<file path="config.mk">
export PLATFORM = ihp-sg13g2
export DESIGN_NAME = round_ctrl
export DESIGN_NICKNAME = d
export VERILOG_FILES = /design/src/rtl/round_ctrl.sv
export SDC_FILE = /design/constraint.sdc
export NUM_CORES = 1
export LEC_CHECK = 0
export ABC_CLOCK_PERIOD_IN_PS = 3150
export BUFFER_PORTS_ARGS = -buffer_cell sg13g2_buf_2
export CAP_MARGIN = 20
export CORE_UTILIZATION = 49
export DETAILED_ROUTE_END_ITERATION = 6
export GPL_TIMING_DRIVEN = 1
export PLACE_DENSITY = 0.71
export SLEW_MARGIN = 20
export SYNTH_ARGS = -nofsm -noshare
export SYNTH_HDL_FRONTEND = slang
export SYNTH_SLANG_ARGS = --single-unit
</file>
<file path="constraint.sdc">
create_clock -name clk -period 3.15 [get_ports clk]
set_input_delay 0.315 -clock clk [delete_from_list [all_inputs] [get_ports clk]]
set_output_delay 0.315 -clock clk [all_outputs]
set_load 0.03 [all_outputs]
</file>
<file path="src/rtl/round_ctrl.sv">
// Round/stage sequencer: launches NUM_STAGES chained transform stages per round
// for NUM_ROUNDS rounds, with per-stage timeout, abort and sticky fault.
module round_ctrl #(
    parameter int NUM_STAGES = 5,
    parameter int NUM_ROUNDS = 24,
    parameter int TIMEOUT    = 1023,
    localparam int SW        = (NUM_STAGES > 1) ? $clog2(NUM_STAGES) : 1
) (
    input  logic                  clk,
    input  logic                  rst,
    input  logic                  start,
    input  logic                  abort,
    input  logic [NUM_STAGES-1:0] stage_ready,
    output logic [NUM_STAGES-1:0] stage_start,
    output logic                  busy,
    output logic                  done,
    output logic                  fault,
    output logic [7:0]            round_idx,
    output logic [SW-1:0]         stage_idx
);

    // state  | meaning
    // IDLE   | waiting for start, indices hold last values
    // LAUNCH | one-cycle start pulse to the current stage
    // WAIT   | waiting for the current stage's ready, counting toward timeout
    // FAULT  | stage timed out; sticky until the next start
    typedef enum logic [1:0] {S_IDLE, S_LAUNCH, S_WAIT, S_FAULT} state_t;

    state_t                state_q, state_d;
    logic [7:0]            round_q, round_d;
    logic [SW-1:0]         stage_q, stage_d;
    logic [15:0]           wait_q, wait_d;
    logic [NUM_STAGES-1:0] start_q, start_d;
    logic                  busy_q, busy_d;
    logic                  done_q, done_d;
    logic                  fault_q, fault_d;
    logic                  finish;
    logic                  ready_sel;
    logic                  last_stage;
    logic                  last_round;

    assign ready_sel  = stage_ready[stage_q];
    assign last_stage = (stage_q == SW'(NUM_STAGES - 1));
    assign last_round = (round_q == 8'(NUM_ROUNDS - 1));

    always_ff @(posedge clk or posedge rst) begin
        if (rst) begin
            state_q <= S_IDLE;
            round_q <= '0;
            stage_q <= '0;
            wait_q  <= '0;
            start_q <= '0;
            busy_q  <= 1'b0;
            done_q  <= 1'b0;
            fault_q <= 1'b0;
        end else begin
            state_q <= state_d;
            round_q <= round_d;
            stage_q <= stage_d;
            wait_q  <= wait_d;
            start_q <= start_d;
            busy_q  <= busy_d;
            done_q  <= done_d;
            fault_q <= fault_d;
        end
    end

    always_comb begin
        state_d = state_q;
        round_d = round_q;
        stage_d = stage_q;
        wait_d  = wait_q;
        finish  = 1'b0;
        case (state_q)
            S_IDLE, S_FAULT: begin
                if (start) begin
                    state_d = S_LAUNCH;
                    round_d = '0;
                    stage_d = '0;
                    wait_d  = '0;
                end
            end
            S_LAUNCH: begin
                wait_d = '0;
                if (abort) state_d = S_IDLE;
                else       state_d = S_WAIT;
            end
            S_WAIT: begin
                // abort beats ready, ready beats timeout
                if (abort) begin
                    state_d = S_IDLE;
                end else if (ready_sel) begin
                    if (!last_stage) begin
                        stage_d = stage_q + SW'(1);
                        state_d = S_LAUNCH;
                    end else if (!last_round) begin
                        stage_d = '0;
                        round_d = round_q + 8'd1;
                        state_d = S_LAUNCH;
                    end else begin
                        state_d = S_IDLE;
                        finish  = 1'b1;
                    end
                end else if (wait_q == 16'(TIMEOUT - 1)) begin
                    state_d = S_FAULT;
                end else begin
                    wait_d = wait_q + 16'd1;
                end
            end
            default: state_d = S_IDLE;
        endcase
    end

    // Outputs are registered from the next state so they line up with it.
    always_comb begin
        start_d = '0;
        if (state_d == S_LAUNCH) start_d = NUM_STAGES'(1) << stage_d;
        busy_d  = (state_d == S_LAUNCH) || (state_d == S_WAIT);
        done_d  = finish;
        fault_d = (state_d == S_FAULT);
    end

    assign stage_start = start_q;
    assign busy        = busy_q;
    assign done        = done_q;
    assign fault       = fault_q;
    assign round_idx   = round_q;
    assign stage_idx   = stage_q;

endmodule
</file>
Yosys cells after proc, flatten, opt, wreduce, memory -nomap -nowiden
Index checks and enable logic that the tools add are counted.
Storage, ports and cells
  flip-flop bits (word level): 37
  input port bits: 9
  output and inout bits: 19
  word-level logic and storage cells: 68
Operators by class
  add/sub/neg operators: 3
  magnitude comparators: 1
  eq/ne operators: 16
  shift operators: 1
  mux-type cells: 33
  reductions and logical operators: 6
Operators by type and width (number)
  2-to-1 mux 16 bit: 4
  one-hot mux 16 bit (3 select lines): 1
  2-to-1 mux 8 bit: 5
  adder 16 x 1 -> 16 bit (second input constant): 1
  == test 16 x 10 -> 1 bit (second input constant): 1
  one-hot mux 8 bit (2 select lines): 1
  2-to-1 mux 3 bit: 5
  != test 2 bit (second input constant): 7
  2-to-1 mux 2 bit: 5
  adder 8 x 1 -> 8 bit (second input constant): 1
  == test 2 bit (second input constant): 4
  == test 8 x 5 -> 1 bit (second input constant): 1
  2-to-1 mux 1 bit: 8
  one-hot mux 2 bit (3 select lines): 1
  one-hot mux 3 bit (2 select lines): 1
  AND reduction 6 bit: 1
  2-to-1 mux 5 bit: 1
  left shift 1 x 3 -> 5 bit (first input constant): 1
  == test 2 x 1 -> 1 bit (second input constant): 2
  less-than comparator 3 x 4 -> 1 bit (second input constant): 1
  AND reduction 4 bit: 1
  adder 3 x 1 -> 3 bit (second input constant): 1
  binary-select mux 1 bit (select 3 bit): 1
  == test 3 bit (second input constant): 1
  4 further kinds: 4

Longest topological paths before layout
Gate-level depths: netlist of the first run.
  depth after elaboration: 8
  gate-level depth with buffers: 10
  gate-level depth less buffers: 8

Least setup slack after synthesis of the first run
Ideal clock, no wire load.
  path type: reg2reg
  start point: register stage_q[0], in the netlist stage_idx[0]
  end point: register round_q[2], in the netlist round_idx[2]
  library setup time: 129 ps
  arrival time: 1469 ps
  data required time: 3021 ps
  path slack: 1553 ps
  cell stages (with the launch flop): 11
  path buffers: 2
  period minus slack after synthesis: 1597 ps
  path through: dfrbpq_1 buf_8 nor2b_2 nand3_1 and3_2 a221oi_1 nand4_1 buf_4 inv_4 nand2_2 o21ai_1
Between the ends
  cells in the longest elaborated chain, start to end: 4
  elaborated cells between the ends (all ways): 6
  classes of those cells: eq/ne: 3; mux: 2; reduce/logical: 1
RTL lines
  from (decl): line 31  | logic [SW-1:0] stage_q, stage_d;
  from (signal assigned): line 59  | stage_q <= stage_d;
  binary-select mux 1 bit (select 3 bit): line 42  | assign ready_sel = stage_ready[stage_q];
  2-to-1 mux 1 bit (implied by the code): line 42
  != test 2 bit (no line)
  AND reduction 6 bit (no line) (*)
  to (signal assigned): line 58  | round_q <= round_d;
  to (decl): line 30  | logic [7:0] round_q, round_d;
Every way passes the cells marked *; elsewhere a longest branch is shown, timed or not. The select of a mux whose other input is x is not followed.
A chain may end at the register's enable or synchronous reset.

Final worst setup path of the first run
  start point: register state_q[0]
  end point: register round_q[0], in the netlist round_idx[0]
Between the ends
  cells in the longest elaborated chain, start to end: 4
  elaborated cells between the ends (all ways): 12
  classes of those cells: eq/ne: 7; mux: 1; reduce/logical: 4
RTL lines
  from (decl): line 29  | state_t state_q, state_d;
  from (signal assigned): line 57  | state_q <= state_d;
  == test 2 bit / logical NOT 2 bit (equally long branches): line 74  | case (state_q)
  OR reduction 2 bit: line 74
  != test 2 bit (no line) / nonzero test 2 bit (equally long branches)
  AND reduction 6 bit (no line)
Several ways; a longest one is shown, not always the timed one.

==> metrics.txt, run 1 <==
final period utilization=0.5874; crit path cell chain=nand2b_1, nor2_1, a221oi_1, nor3_1, nand4_1, buf_1, inv_4, nand2_2, o21ai_1; hold_buf cts=0; Hold Violations, Final=0; R2R depth=9; Max Cap Viol=0; core region area=7105 µm²; GRT overflow=0; Post-Route WL=about 6000 µm; total track usage=0.06283; WP data required=3230 ps; final setup TNS=0 ps; sequential share of power=0.604; Clock transition at path regs=40 ps; Slew Viols, Final=0; PostCTS Resize Cnt=0; CP endpoint kind=flip-flop; Pwr per Cell Area=roughly 300 nW/µm²; number of buffers and inverters on the critical path=2; DR vias=~1700; GP Congestion=roughly 0.46; Residual DRC=0; Die ar.=14650 µm²; # fillers=approximately 400; worst vdd ir=2.803 mV; #FFs+latches synth=37; most frequent cell after synthesis=o21ai_1; worst hold path stage count=3; Fin Clk Skew=about 6.6 ps; worst skew pair latency=220 ps; Initial Util=0.5107; clock tree from TritonCTS=built; critical path class=flip-flop to flip-flop; vias in the first global route=roughly 1700; Primary FF master, synth=dfrbpq_1; Logic pwr share=0.215; CTS root buf=buf_4; Psw=299.4 µW; Crit path depth=9; dpl cells=approximately 260; syn avg cell area=roughly 16 µm²; # IOs=28; clk buf depth=2; drt first pass iters=4; sequential area share after synthesis=0.4995; First DRT Iteration DRCs=74; Sw Ratio=0.2521; global-route wire length before repair=slightly above 10000 µm; Worst-Margin Slew=between 300 and 400 ps; count of buffers from port buffering=27; Hold Path Class=input pin to flip-flop; Rows=22; largest cells by area after synthesis=dfrbpq_1 (50%), o21ai_1 (12%), nor2_1 (4.2%); CP delay by family, top=simple AND/OR/NAND/NOR gates; antenna violations before repair=0; Tapcells=0; Final Core Density=0.5661; Max-slew headroom=0.8752; status=finished, final reports clean; clock buffer count from CTS=9; clock sinks=37; Slowest-stage cell, CP=nor2_1; Post-synth top cells=o21ai_1 (46), dfrbpq_1 (37), nor2_1 (21); # Post-CTS Setup Buffers=0; Nets=~280; HPWL Detailed=approximately 4700 µm; Die X-Extent=121.1 µm; Synth top area share=0.4995; syn nets=roughly 240; Overall Power=1188 µW; setup violators final=0; clock power share=0.180; internal power=between 800 and 900 µW; RSZ-0062 raised after global routing=false; synthesis-to-finish area growth=10.85%; DR WL/cell=around 22 µm; Diodes inserted=0; Antenna Nets Post-Route=0; fin crit period=roughly 1900 ps; Yosys cell types=32; critical path's largest stage delay=between 200 and 300 ps; Max FO, Critical Path=8; CP Data Arrival Time=roughly 1900 ps; Cell Area, Synth=approximately 3600 µm²; post-route insts no fill=roughly 280; largest net degree at the start of global routing=9; Die Y=roughly 120 µm; hold_ws=just under 300 ps; CP startpoint kind=flip-flop; Syn. warnings=1; drt via density=slightly above 6; leading area contributor after synthesis=dfrbpq_1; ratio of cells with drive above 1 in the final layout=0.1564; Post-Synthesis Cells=230; leakage=0.2101 µW; max-fanout violation count=0; # H-tree levels=3; fmax=540.4 MHz
-- worst reg2reg max path, stage delays in order (launching register included) --
cell and delay [ps]:
dfrbpq_1 230, nand2b_1 190, nor2_1 260, a221oi_1 190, nor3_1 150, nand4_1 210
buf_1 210, inv_4 50, nand2_2 110, o21ai_1 110
-- path summary, 6_finish.rpt --
kind	start	endpoint	slack (ps)
max	state_q[0]	round_idx[0]	1300
min	stage_ready[1]	stage_start[2]	290
max reg2reg	state_q[0]	round_idx[0]	1300
min reg2reg	wait_q[7]	wait_q[7]	300
max in group asynchronous	rst	stage_idx[1]	2060
min in group asynchronous	rst	wait_q[0]	350
-- sequential cells by signal (all words and copies together) (netlist names) --
register,count
busy,1
round_idx,8
stage_start,5
wait_q,16
done,1
fault,1
state_q,2
stage_idx,3
-- cell usage in the layout (no fill, tap or decap), drive strengths merged --
cell    synthesis  layout
nand2b         11      11
and4            1       1
o21ai          46      46
and3            5       5
nand3          15      15
and2            7       7
mux2            1       1
nor3            6       6
buf             8      50
nor2           21      21
inv            11      14
a22oi           1       1
nor4            4       4
nand2          14      14
nand3b          4       4
nand4           9       9
or4             1       1
a21oi           9       9
or2             5       5
dfrbpq         37      37
a21o            5       5
nor2b           6       6
a221oi          2       2
xnor2           1       1
-- power groups by stage --
stage                     logic, µW  clock network [µW]  registers [µW]
final                           256                 214             718
after global routing            285                 236             722
after CTS                       257                 219             717
after global placement          253                   0             724
after floorplan                 176                   0             744
after detailed placement        256                   0             725
-- cell families after synthesis --
family          share of synthesized area
xor+xnor                         0.004000
buf+inv                           0.04550
mux                              0.005000
compound gates                     0.1660
simple gates                       0.2800
flops                              0.4995
-- metrics by stage --
step / setup slack (ps) / cell area, µm²
after CTS: 1281 / 4023
after global routing: 1104 / 4023
after floorplan: 1553 / 3629
after global placement: 1354 / 3876
after detailed placement: 1291 / 3876
final: 1300 / 4023
-- routing by layer --
layer   vias up  wire length (µm)  part of all wire  GRT usage
Metal5        -                 0                 0          0
Metal4        0                89             0.014          0
Metal3       25              2782              0.45    0.09870
Metal2      743              3307              0.54     0.1596
Metal1      929                 -                 -          -
-- cell type report --
type	instances	area, µm²	share of cell area
flip-flops and latches	37	1813	0.4506
multi-input cells	174	1651	0.4105
inverters	11	65.32	0.01624
clock inverters	3	16.33	0.004060
repair buffers	41	346.6	0.08615
clock buffers	9	130.6	0.03248
(Power assumes the default switching activity.)
==> run 2: changes to the inputs <==
Settings changed: ABC_CLOCK_PERIOD_IN_PS 3150 to 1800.
Clock period 3.15 ns to 1.8 ns, I/O delays scaled along.
==> metrics.txt, run 2 (synthesis gave the netlist of run 1 again) <==
worst skew pair latency=about 220 ps; CP startpoint kind=flip-flop; CP Data Arrival Time=between 1500 and 2000 ps; Die Y=between 100 and 150 µm; Worst-Margin Slew=roughly 300 ps; Residual DRC=0; critical path class=flip-flop to flip-flop; Initial Util=0.5107; R2R Path End=round_idx[2]; Antenna Nets Post-Route=0; clock buffer count from CTS=9; Nets=around 290; # H-tree levels=3; Die X-Extent=~120 µm; ratio of cells with drive above 1 in the final layout=0.1614; antenna violations before repair=0; drt via density=6.323; worst vdd ir=4.515 mV; Clock transition at path regs=40 ps; CP endpoint kind=flip-flop; Worst Hold Launch=stage_ready[1]; GRT overflow=0; worst reg2reg path startpoint=wait_q[5]; clock sinks=37; vias in the first global route=between 1500 and 2000; Rows=22; largest net degree at the start of global routing=9; setup violators final=0; fin crit period=roughly 1600 ps; Worst R2R Setup Slack=170 ps; clk buf depth=2; GP Congestion=~0.46; Hold Violations, Final=0; synthesis-to-finish area growth=13.15%; commonest non-fill, non-tap cell in the layout=o21ai_1; DR vias=about 1800; worst hold path stage count=3; First DRT Iteration DRCs=between 100 and 150; HPWL Detailed=slightly below 5000 µm; Max Cap Viol=0; # fillers=400; max reg flops=16; final period utilization=0.9055; Overall Power=between 2000 and 2500 µW; Max-slew headroom=0.8815; R2R depth=9; Die ar.=14650 µm²; most frequent cells in the layout=o21ai_1 (46), dfrbpq_1 (37), buf_2 (29); Diodes inserted=0; core region area=7105 µm²; count of buffers from port buffering=27; Fin Clk Skew=3.580 ps; Max FO, Critical Path=6; final setup TNS=0 ps; Pwr per Cell Area=515.5 nW/µm²; WP data required=approximately 1900 ps; total track usage=0.06483; max-fanout violation count=0; # IOs=28; Post-Route WL=roughly 6400 µm; leakage=0.2052 µW; hold_buf cts=0; fmax=613.6 MHz; drt first pass iters=4; global-route wire length before repair=approximately 11000 µm; status=finished, final reports clean; Hold Path Class=input pin to flip-flop; RSZ-0062 raised after global routing=false; WHS Endpoint=stage_start[2]; Tapcells=0; CTS root buf=buf_4; Top reg by flops=wait_q; DR WL/cell=roughly 23 µm; clock tree from TritonCTS=built; Slew Viols, Final=0
run 2: power breakdown:
| group | internal, µW | switching [µW] |
|---|---|---|
| clock network | 188 | 184 |
| logic | 185 | 300 |
| registers | 1210 | 49.2 |
run 2: timing repair:
action | CTS | global route
setup endpoints to repair | 0 | 8
resized for setup | 0 | 0
setup buffers | 0 | 1
run 2: worst max-delay path: stages (launching register included):
cell      delay, ps
dfrbpq_1        240
nand4_1         230
nor4_2          180
a21oi_1         100
a221oi_1        190
nand4_1         160
buf_4           120
buf_1            90
o21ai_1         120
o21ai_1          70
run 2: cell type report:
cell class	count	area (µm²)	share of cell area
clock buffer	9	130.6	0.03182
clock inverter	3	16.33	0.003977
inverter	11	65.32	0.01591
sequential	37	1813	0.4415
multi-input combinational	174	1651	0.4021
timing repair buffer	51	430.0	0.1047
run 2: through the flow:
| stage | area (µm²) | std cells | util | worst slack (ps) | hold WS [ps] |
|---|---|---|---|---|---|
| 5_1_grt | 4106 | 285 | 0.5779 | 2.882 | 120.5 |
| 3_5_place_dp | 3945 | 272 | 0.5552 | 81.79 | 294.6 |
| 4_1_cts | 4091 | 284 | 0.5758 | 71.80 | 129.4 |
| 6_report | 4106 | 285 | 0.5779 | 170.2 | 137.4 |
| 2_1_floorplan | 3629 | 230 | - | 202.6 | 271.8 |
| 3_3_place_gp | 3945 | 272 | 0.5552 | 162.0 | 296.4 |
run 2: how the worst max path moves through the flow:
stage / startpoint / slack [ps] / depth (start not counted) / end
after floorplan: stage_idx[0] / 200 / 10 / round_idx[2]
after global placement: wait_q[5] / 160 / 8 / round_idx[4]
after detailed placement: wait_q[5] / 80 / 8 / round_idx[2]
after CTS: wait_q[5] / 70 / 8 / round_idx[2]
after global routing: wait_q[5] / 3 / 9 / round_idx[1]
final: wait_q[5] / 170 / 9 / round_idx[2]
run 2: metal layers:
layer   global-route usage  vias to the layer above  wire length, µm  part of all wire
Metal4                   0                        2              110             0.017
Metal2              0.1642                      815             3441              0.54
Metal5                   0                        -               10            0.0016
Metal3              0.1022                       33             2850              0.44
Metal1                   -                      952                -                 -
==> run 3: changes to the inputs <==
Settings changed: CORE_MARGIN set to 18, CORE_UTILIZATION 49 to 48, PLACE_DENSITY 0.71 to 0.7.
==> metrics.txt, run 3 (synthesis gave the netlist of run 1 again) <==
status=finished, final reports clean; Slew Viols, Final=0; Die Y=~120 µm; Worst-Margin Slew=approximately 250 ps; drt via density=approximately 6.3; WHS Endpoint=stage_start[2]; global-route wire length before repair=~11000 µm; worst reg2reg path startpoint=stage_idx[1]; GP Congestion=roughly 0.48; leakage=0.2078 µW; Nets=about 290; Fin Clk Skew=5.068 ps; Die X-Extent=123.0 µm; Residual DRC=0; Hold Violations, Final=0; # IOs=28; synthesis-to-finish area growth=13.30%; total track usage=0.06171; fmax=between 600 and 700 MHz; HPWL Detailed=between 4000 and 5000 µm; Worst Hold Launch=stage_ready[1]; clk buf depth=2; DR vias=approximately 1800; Max FO, Critical Path=8; max reg flops=16; DR top layer=Metal4; fin crit period=approximately 1600 ps; worst hold path stage count=3; CP endpoint kind=flip-flop; drt first pass iters=4; worst skew pair latency=~230 ps; CP startpoint kind=flip-flop; DR WL/cell=~23 µm; Post-Route WL=6432 µm; critical path class=flip-flop to flip-flop; clock buffer count from CTS=9; Diodes inserted=0; WP data required=between 1500 and 2000 ps; count of buffers from port buffering=27; R2R depth=10; Worst R2R Setup Slack=approximately 170 ps; Max-slew headroom=0.8988; Hold Path Class=input pin to flip-flop; RSZ-0062 raised after global routing=false; Overall Power=around 2100 µW; # fillers=a little over 400; Rows=22; worst vdd ir=4.786 mV; hold_buf cts=0; Pwr per Cell Area=around 500 nW/µm²; max-fanout violation count=0; Initial Util=0.5051; final period utilization=0.9037; ratio of cells with drive above 1 in the final layout=0.1719; DR WL Metal3=approximately 2900 µm; First DRT Iteration DRCs=63; largest net degree at the start of global routing=9; CTS root buf=buf_4; CP Data Arrival Time=approximately 1700 ps; clock tree from TritonCTS=built; # H-tree levels=3; Metal4 WL=148 µm; commonest non-fill, non-tap cell in the layout=o21ai_1; core region area=around 7200 µm²; antenna violations before repair=0; Tapcells=0; final setup TNS=0 ps; clock sinks=37; vias in the first global route=between 1500 and 2000; Clock transition at path regs=around 40 ps; Antenna Nets Post-Route=0; Die ar.=15120 µm²; Top reg by flops=wait_q; Max Cap Viol=0; R2R Path End=wait_q[12]; most frequent cells in the layout=o21ai_1 (46), dfrbpq_1 (37), buf_2 (30); Metal2 wire length=between 3000 and 4000 µm; setup violators final=0; GRT overflow=0
run 3: cell types whose count changed in the layout (fill, tap and decap cells not counted):
cell	before	now
buf_2	29	30
nor2_1	21	20
and3_1	4	3
and3_2	1	2
buf_1	21	20
nor2_2	0	1
run 3: area by class of cell:
cell class	instances	area, µm²	share of cell area
Multi-Input combinational cell	174	1655	0.4025
Sequential cell	37	1813	0.4409
Clock buffer	9	130.6	0.03177
Timing Repair Buffer	51	431.8	0.1050
Clock inverter	3	16.33	0.003972
Inverter	11	65.32	0.01589
run 3: repair_timing:
| action | CTS | global route |
|---|---|---|
| gates resized for setup | 0 | 2 |
| setup buffers | 0 | 3 |
| endpoints found under the setup margin | 0 | 12 |
run 3: power breakdown:
group          internal, µW  switching [µW]
logic                   180             300
clock network           188             189
registers              1210            50.3
total                  1580             539
run 3: through the flow:
stage | hold WS [ps] | util | instances | worst slack [ps] | area, µm²
2_1_floorplan | 271.8 | - | 230 | 202.6 | 3629
3_3_place_gp | 291.1 | 0.5470 | 270 | 97.29 | 3930
3_5_place_dp | 295.5 | 0.5470 | 270 | 75.42 | 3930
4_1_cts | 133.9 | 0.5674 | 282 | 56.20 | 4077
5_1_grt | 130.3 | 0.5722 | 285 | 6.570 | 4111
6_report | 143.3 | 0.5722 | 285 | 173.3 | 4111
run 3: worst max-delay path, cell delays in order (launching register included):
cell and delay (ps):
dfrbpq_1 220, buf_1 170, nor2b_1 60, a22oi_1 100, and3_2 190, and3_2 220, nor2_1 70, buf_1 150
buf_1 150, o21ai_1 120, o21ai_1 60
run 3: per-layer routing:
metal | global-route usage | up-vias
Metal3 | 0.09351 | 37
Metal2 | 0.1622 | 812
Metal1 | - | 950
Metal5 | 0 | -
Metal4 | 0 | 0
run 3: how the worst max path moves through the flow:
| stage | from | to | slack, ps | cells past startpoint |
|---|---|---|---|---|
| after floorplan | stage_idx[0] | round_idx[2] | 200 | 10 |
| after global placement | wait_q[5] | round_idx[5] | 100 | 8 |
| after detailed placement | wait_q[5] | round_idx[6] | 80 | 8 |
| after CTS | wait_q[5] | round_idx[4] | 60 | 8 |
| after global routing | state_q[1] | round_idx[3] | 7 | 9 |
| final | stage_idx[1] | wait_q[12] | 170 | 10 |
